$ cat src/rtl/split_pkg.sv
// split_pkg: shared definitions for the packet splitter.
//   ADDR_W_DEF / DATA_W_DEF / CNT_W_DEF : default field and counter widths
//   PKT_W_DEF                           : default packet width {addr, data}
//   pend_state_e                        : {addr_pend, data_pend} encoding
//   get_addr / get_data                 : field extraction for default-width packets
package split_pkg;

    localparam int ADDR_W_DEF = 4;
    localparam int DATA_W_DEF = 7;
    localparam int CNT_W_DEF  = 16;
    localparam int PKT_W_DEF  = ADDR_W_DEF + DATA_W_DEF;

    // Bit 1 = address still owed downstream, bit 0 = data still owed.
    typedef enum logic [1:0] {
        EMPTY     = 2'b00,
        DATA_ONLY = 2'b01,
        ADDR_ONLY = 2'b10,
        BOTH      = 2'b11
    } pend_state_e;

    // Address lives in the packet MSBs.
    function automatic logic [ADDR_W_DEF-1:0] get_addr(input logic [PKT_W_DEF-1:0] pkt);
        return ADDR_W_DEF'(pkt >> DATA_W_DEF);
    endfunction

    // Data lives in the packet LSBs.
    function automatic logic [DATA_W_DEF-1:0] get_data(input logic [PKT_W_DEF-1:0] pkt);
        return DATA_W_DEF'(pkt);
    endfunction

endpackage

$ cat src/rtl/split_out_slot.sv
// split_out_slot: one-entry output register with valid/ready handshake.
// Holds a single field until its consumer takes it.
//   clk_i, rst_i : clock, asynchronous active-high reset
//   load_i       : capture din_i (only asserted when done_o is high)
//   din_i        : field value to capture
//   ready_i      : downstream consumer ready
//   valid_o      : field pending downstream
//   dout_o       : held field value (stable while valid_o & ~ready_i)
//   done_o       : slot is free or being emptied this cycle
module split_out_slot #(
    parameter int W = 1
) (
    input  logic         clk_i,
    input  logic         rst_i,
    input  logic         load_i,
    input  logic [W-1:0] din_i,
    input  logic         ready_i,
    output logic         valid_o,
    output logic [W-1:0] dout_o,
    output logic         done_o
);

    logic         valid_q, valid_d;
    logic [W-1:0] data_q,  data_d;

    // A load always wins: the top only loads when this slot is done, so
    // a same-cycle handshake and reload replaces the old value cleanly.
    always_comb begin
        valid_d = valid_q;
        data_d  = data_q;
        if (load_i) begin
            valid_d = 1'b1;
            data_d  = din_i;
        end else if (valid_q && ready_i) begin
            valid_d = 1'b0;
        end
    end

    always_ff @(posedge clk_i or posedge rst_i) begin
        if (rst_i) begin
            valid_q <= 1'b0;
            data_q  <= '0;
        end else begin
            valid_q <= valid_d;
            data_q  <= data_d;
        end
    end

    assign valid_o = valid_q;
    assign dout_o  = data_q;
    assign done_o  = ~valid_q | ready_i;

endmodule

$ cat src/rtl/split_module.sv
// split_module: forks one {addr, data} packet onto independent address and
// data output channels. A packet is accepted only when both halves of the
// previous packet have been (or are being) delivered, so back-to-back
// packets stream at one per cycle when both consumers are ready.
//
// Handshake rule on every channel: a transfer happens on the rising edge
// where valid & ready are both high; a raised valid never drops and its
// payload never changes until that transfer.
//
// Ports:
//   CLK, RESET             : clock, asynchronous active-high reset
//   in_valid/in_ready      : input packet channel, in_pkt = {addr, data}
//   addr_valid/addr_ready  : address output channel, addr_out
//   data_valid/data_ready  : data output channel, data_out
//   state_dbg_o            : current {addr_pend, data_pend} state
//   pkt_count              : packets fully delivered (SPLIT_PKT_CNT_EN only)
//
// Build option: define SPLIT_PKT_CNT_EN to add the wrapping CNT_W-bit
// delivered-packet counter and its pkt_count port.
module split_module
    import split_pkg::*;
#(
    parameter int ADDR_W = ADDR_W_DEF,
    parameter int DATA_W = DATA_W_DEF
`ifdef SPLIT_PKT_CNT_EN
    , parameter int CNT_W = CNT_W_DEF
`endif
) (
    input  logic                     CLK,
    input  logic                     RESET,
    input  logic                     in_valid,
    output logic                     in_ready,
    input  logic [ADDR_W+DATA_W-1:0] in_pkt,
    output logic                     addr_valid,
    input  logic                     addr_ready,
    output logic [ADDR_W-1:0]        addr_out,
    output logic                     data_valid,
    input  logic                     data_ready,
    output logic [DATA_W-1:0]        data_out,
    output pend_state_e              state_dbg_o
`ifdef SPLIT_PKT_CNT_EN
    , output logic [CNT_W-1:0]       pkt_count
`endif
);

    localparam int PKT_W = ADDR_W + DATA_W;

    logic [ADDR_W-1:0] addr_fld;
    logic [DATA_W-1:0] data_fld;
    logic              addr_done;
    logic              data_done;
    logic              accept;

    // The package helpers are fixed to the default widths; other widths
    // fall back to direct slicing of the same field layout.
    generate
        if (ADDR_W == ADDR_W_DEF && DATA_W == DATA_W_DEF) begin : g_pkg_fields
            assign addr_fld = get_addr(in_pkt);
            assign data_fld = get_data(in_pkt);
        end else begin : g_slice_fields
            assign addr_fld = in_pkt[PKT_W-1 -: ADDR_W];
            assign data_fld = in_pkt[DATA_W-1:0];
        end
    endgenerate

    // Held low during reset so nothing is accepted while state is cleared.
    assign in_ready = addr_done & data_done & ~RESET;
    assign accept   = in_valid & in_ready;

    split_out_slot #(.W(ADDR_W)) u_addr_slot (
        .clk_i   (CLK),
        .rst_i   (RESET),
        .load_i  (accept),
        .din_i   (addr_fld),
        .ready_i (addr_ready),
        .valid_o (addr_valid),
        .dout_o  (addr_out),
        .done_o  (addr_done)
    );

    split_out_slot #(.W(DATA_W)) u_data_slot (
        .clk_i   (CLK),
        .rst_i   (RESET),
        .load_i  (accept),
        .din_i   (data_fld),
        .ready_i (data_ready),
        .valid_o (data_valid),
        .dout_o  (data_out),
        .done_o  (data_done)
    );

    // The pending bits live in the two slots; this is their state view.
    always_comb begin
        state_dbg_o = pend_state_e'({addr_valid, data_valid});
    end

`ifdef SPLIT_PKT_CNT_EN
    logic [CNT_W-1:0] cnt_q, cnt_d;
    logic             pkt_done;

    // Something is still owed and everything owed goes out this cycle:
    // the last outstanding half of the current packet is handshaking.
    assign pkt_done = (addr_valid | data_valid) & addr_done & data_done;

    always_comb begin
        cnt_d = cnt_q;
        if (pkt_done) begin
            cnt_d = cnt_q + CNT_W'(1);
        end
    end

    always_ff @(posedge CLK or posedge RESET) begin
        if (RESET) begin
            cnt_q <= '0;
        end else begin
            cnt_q <= cnt_d;
        end
    end

    assign pkt_count = cnt_q;
`endif

endmodule
$ cat config.mk
export PLATFORM = ihp-sg13g2
export DESIGN_NAME = split_module
export DESIGN_NICKNAME = d
export VERILOG_FILES = /design/src/rtl/split_pkg.sv /design/src/rtl/split_out_slot.sv /design/src/rtl/split_module.sv
export SDC_FILE = /design/constraint.sdc
export NUM_CORES = 1
export LEC_CHECK = 0
export BUFFER_PORTS_ARGS = -buffer_cell sg13g2_buf_2
export CORE_AREA = 22 22 85 88
export DETAILED_ROUTE_END_ITERATION = 10
export DIE_AREA = 0 0 107 110
export PLACE_DENSITY = 0.56
export REMOVE_ABC_BUFFERS = 1
export SLEW_MARGIN = 0
export SYNTH_ARGS = -nofsm -noshare
export SYNTH_HDL_FRONTEND = slang
export SYNTH_SLANG_ARGS = --single-unit
$ cat constraint.sdc
create_clock -name CLK -period 1.2 [get_ports CLK]
set_clock_uncertainty 0.15 [all_clocks]
set_input_delay 0.24 -clock CLK [delete_from_list [all_inputs] [get_ports CLK]]
set_output_delay 0.24 -clock CLK [all_outputs]
set_load 0.005 [all_outputs]
==> results of run 1 <==
[worst max-delay path: stages, from the launching register on]
cell and delay (ns):
dfrbpq_1 0.21, nand2b_1 0.05, buf_1 0.08, and3_1 0.12, buf_2 0.07
[report_power, final]
| part | total, mW | internal [mW] | switching, mW |
|---|---|---|---|
| sequential | 0.718 | 0.689 | 0.0286 |
| combinational | 0.169 | 0.113 | 0.0565 |
| clock | 0.133 | 0.0526 | 0.0802 |
| total | 1.02 | 0.855 | 0.165 |
[metal layers]
metal	GRT usage, %	up-vias	routed length [µm]
Metal5	0	-	0
Metal4	0	0	0
Metal3	3.69	0	774
Metal2	6.45	123	1210
Metal1	-	201	-
[area by class of cell]
type                       count  area share, %
sequential                    13           50.6
timing repair buffer          37           26.0
multi-input combinational     17           20.3
clock buffer                   3           2.16
clock inverter                 1          0.433
inverter                       1          0.433
[cell usage in the layout (no fill, tap or decap), drive strengths merged]
master / n
nand4: 1
mux2: 11
nand2b: 2
dfrbpq: 13
buf: 40
nand2: 2
and3: 1
inv: 2
[path summary, 6_finish.rpt]
| kind | endpoint | slack [ns] | cells after the start |
|---|---|---|---|
| worst max-delay path | in_ready | 0.11 | 4 |
| worst min register to register | u_data_slot.dout_o[0] | 0.18 | 1 |
| max in group asynchronous | u_data_slot.dout_o[3] | 0.30 | 4 |
| min in group asynchronous | u_data_slot.dout_o[2] | 0.32 | 3 |
| worst max register to register | u_addr_slot.dout_o[1] | 0.14 | 4 |
| worst min-delay path | u_addr_slot.dout_o[3] | 0.11 | 2 |
[cells by family after synthesis]
logic type / count (synthesis) / share of synthesized area [%]
buffers and inverters: 4 / 3.72
flip-flops: 13 / 68.7
multiplexers: 11 / 21.5
AND/OR/NAND/NOR: 6 / 6.07
[flip-flops by register name (all words and copies together) (netlist names)]
name,count
u_addr_slot.valid_o,1
u_data_slot.valid_o,1
u_data_slot.dout_o,7
u_addr_slot.dout_o,4
[per-stage QoR]
stage                     TNS [ns]  setup WS (ns)
after floorplan              -5.30         -0.426
after global placement           0         0.0534
after detailed placement  -0.00145       -0.00145
after CTS                        0         0.0890
after global routing             0         0.0445
final                            0          0.108
==> flow_metrics.tcl, run 1 <==
set metrics [dict create \
    status "completed" \
    vdd_drop_max_v 0.00593 \
    multi_input_area_um2 256 \
    place_hpwl_um 1760 \
    final-max-slew-violation-count 0 \
    rows 17 \
    reg2reg_from "u_data_slot.valid_o" \
    routedWlPerCell_um 27.6 \
    synth.distinct_cells 9 \
    cts_buffers 3 \
    drt_iter0_drc 10 \
    htreeDepth 1 \
    cts_setup_buffers 0 \
    final_net_count 89 \
    clockBufferDepth 2 \
    min_period_over_period_pct 91.0 \
    drv_fanout 0 \
    power_density_nw_per_um2 811 \
    placed_area_um2 1220 \
    yosys_warnings 1 \
    syn_area_um2 927 \
    clk_latency_ns 0.17 \
    postLayoutCoreUtil_pct 31.1 \
    crit_start "u_addr_slot.valid_o" \
    fin_area_um2 1260 \
    viasPerCell 4.50 \
    required_ns 0.81 \
    drc_errors 0 \
    wirelength_um 1990 \
    grt_max_degree 9 \
    maxCapViolCount 0 \
    die_w_um 107 \
    grt_overflow 0 \
    globalRouteTotalUtil_pct 2.46 \
    areaGrowthSynthToFinish_pct 35.6 \
    worst_pin_slew_ns 0.214 \
    portBuffers 31 \
    cts.sinks 13 \
    synth_seq_cells 13 \
    hp-class "in -> reg" \
    instances_no_fill 72 \
    syn_area_per_cell_um2 27.3 \
    ctsResizeCount 0 \
    insertedDiodeCount 0 \
    arrival_ns 0.70 \
    synth_top_area_cell "dfrbpq_1" \
    first_global_vias 397 \
    die-area_um2 11800 \
    setup_viol 0 \
    whs_ns 0.106 \
    ys_seq_area_share_pct 68.7 \
    hold_violations 0 \
    rsz0062_at_grt "no" \
    max-slew-margin-rel_pct 91.5 \
    crit_path_max_fanout 3 \
    fmaxAchievable_mhz 916 \
    root_buffer "buf_2" \
    power_mw 1.02 \
    core-area_um2 4040 \
    first_pass_iters 2 \
    cp-end-kind "primary output" \
    synthFlopType "dfrbpq_1" \
    vias 324 \
    min_period_ns 1.09 \
    worstSetupPathType "reg -> out" \
    globalplace.congestion 0.488 \
    tritoncts "built" \
    synth_common_cells "dfrbpq_1, mux2_1, buf_1, nand2_1, nand2b_1" \
    grt_pass1_wl_um 2900 \
    grt_antenna_before_repair 0 \
    ios 32 \
    floorplan.initialDensity_pct 22.9 \
    min_from "in_pkt[10]" \
    seq_area_um2 637 \
    clk_pin_slew_ns 0.07 \
    ys_top_cells_by_area "dfrbpq_1, mux2_1, nand2b_1, buf_1, buf_4" \
    die_h_um 110 \
    critPathLaunchType "flop" \
    ant_nets 0 \
    fillCellCount 275 \
    drive_above_1_share_pct 48.6 \
    synth_cells 34 \
    taps 0 \
    p_leak_nw 179 \
    post-place-cells 68 \
    synth_top_area_share_pct 68.7 \
    cts_hold_buf 0 \
    yosysMostFrequentCell "dfrbpq_1" \
]
Power figures use the tool's default switching activity.
==> run 2: changes to the inputs <==
- MAX_ROUTING_LAYER: not set -> Metal4
==> flow_metrics.tcl, run 2 (same netlist as run 1, synthesis figures left out) <==
set metrics [dict create \
    first_pass_iters 3 \
    largest_reg_flops 7 \
    arrival_ns 0.70 \
    tritoncts "built" \
    wl_metal2_um 1210 \
    grt_antenna_before_repair 0 \
    dr_wl_metal4_um 0 \
    wirelength_um 1990 \
    clk_latency_ns 0.17 \
    worstSetupPathType "reg -> out" \
    required_ns 0.81 \
    insertedDiodeCount 0 \
    routedWlPerCell_um 27.6 \
    cp-end-kind "primary output" \
    postLayoutCoreUtil_pct 31.1 \
    drc_errors 0 \
    rows 17 \
    route.metal3.wl_um 776 \
    drv_fanout 0 \
    cts_setup_buffers 0 \
    die_w_um 107 \
    cts_buffers 3 \
    cts.sinks 13 \
    maxCapViolCount 0 \
    viasPerCell 4.49 \
    final_common_cell "buf_2" \
    die-area_um2 11800 \
    cts_hold_buf 0 \
    min_period_ns 1.09 \
    fmaxAchievable_mhz 915 \
    crit_path_max_fanout 3 \
    vdd_drop_max_v 0.00594 \
    final-max-slew-violation-count 0 \
    globalplace.congestion 0.604 \
    fin_ws_ns 0.107 \
    htreeDepth 1 \
    core-area_um2 4040 \
    final_cell_mix "buf_2, dfrbpq_1, mux2_1, buf_1" \
    final_net_count 89 \
    grt_overflow 0 \
    clockBufferDepth 2 \
    p_leak_nw 179 \
    grt_pass1_wl_um 2920 \
    drt_iter0_drc 3 \
    root_buffer "buf_2" \
    worst_pin_slew_ns 0.216 \
    hold_violations 0 \
    min_period_over_period_pct 91.0 \
    status "completed" \
    portBuffers 31 \
    power_density_nw_per_um2 812 \
    clk_pin_slew_ns 0.07 \
    ant_nets 0 \
    ctsResizeCount 0 \
    place_hpwl_um 1760 \
    setup_viol 0 \
    fillCellCount 275 \
    areaGrowthSynthToFinish_pct 35.6 \
    taps 0 \
    drive_above_1_share_pct 48.6 \
    max-slew-margin-rel_pct 91.4 \
    die_h_um 110 \
    globalRouteTotalUtil_pct 3.46 \
    grt_max_degree 9 \
    vias 323 \
    first_global_vias 395 \
    critPathLaunchType "flop" \
    floorplan.initialDensity_pct 22.9 \
    rsz0062_at_grt "no" \
    ios 32 \
    detailedPlace.worstSlack_ns -0.00145 \
    hp-class "in -> reg" \
    worst-r2r-setup-slack_ns 0.13 \
]
==> run 2: final cells by class <==
| class | instances | area, µm² | area share, % |
|---|---|---|---|
| Clock inverter | 1 | 5.44 | 0.433 |
| Inverter | 1 | 5.44 | 0.433 |
| Sequential cell | 13 | 637 | 50.6 |
| Timing Repair Buffer | 37 | 327 | 26.0 |
| Multi-Input combinational cell | 17 | 256 | 20.3 |
| Clock buffer | 3 | 27.2 | 2.16 |
==> run 2: metal layers <==
metal   global-route usage [%]  share of wire (%)  vias up
Metal1                       -                  -      201
Metal2                    6.62                 61      122
Metal3                    3.69                 39        0
Metal4                       0                  0        0
Metal5                       -                  0        -
==> run 2: final timing paths <==
kind,cells after the start,endpoint,startpoint
max,4,in_ready,u_addr_slot.valid_o
min,2,u_addr_slot.dout_o[3],in_pkt[10]
max reg2reg,4,u_addr_slot.dout_o[1],u_data_slot.valid_o
min reg2reg,1,u_data_slot.dout_o[4],u_data_slot.dout_o[4]
max in group asynchronous,4,u_data_slot.dout_o[3],RESET
min in group asynchronous,3,u_data_slot.dout_o[2],RESET
==> run 2: stage by stage <==
| step | cell area [µm²] | cells | hold slack (ns) | total power, mW | TNS, ns |
|---|---|---|---|---|---|
| after floorplan | 898 | 31 | 0.157 | 0.792 | -5.30 |
| after global placement | 1220 | 68 | 0.159 | 0.905 | 0 |
| after detailed placement | 1220 | 68 | 0.161 | 0.908 | -0.00145 |
| after CTS | 1260 | 72 | 0.0957 | 1.04 | 0 |
| after global routing | 1260 | 72 | 0.0809 | 1.07 | 0 |
| final | 1260 | 72 | 0.105 | 1.02 | 0 |
==> run 2: report_power, final <==
part | internal (mW) | switching, mW
clock | 0.0526 | 0.0807
combinational | 0.113 | 0.0565
sequential | 0.689 | 0.0287
total | 0.855 | 0.166
==> run 2: critical path: stages, from the launching register on <==
cell and delay, ns:
dfrbpq_1 0.21, nand2b_1 0.05, buf_1 0.08, and3_1 0.12, buf_2 0.07
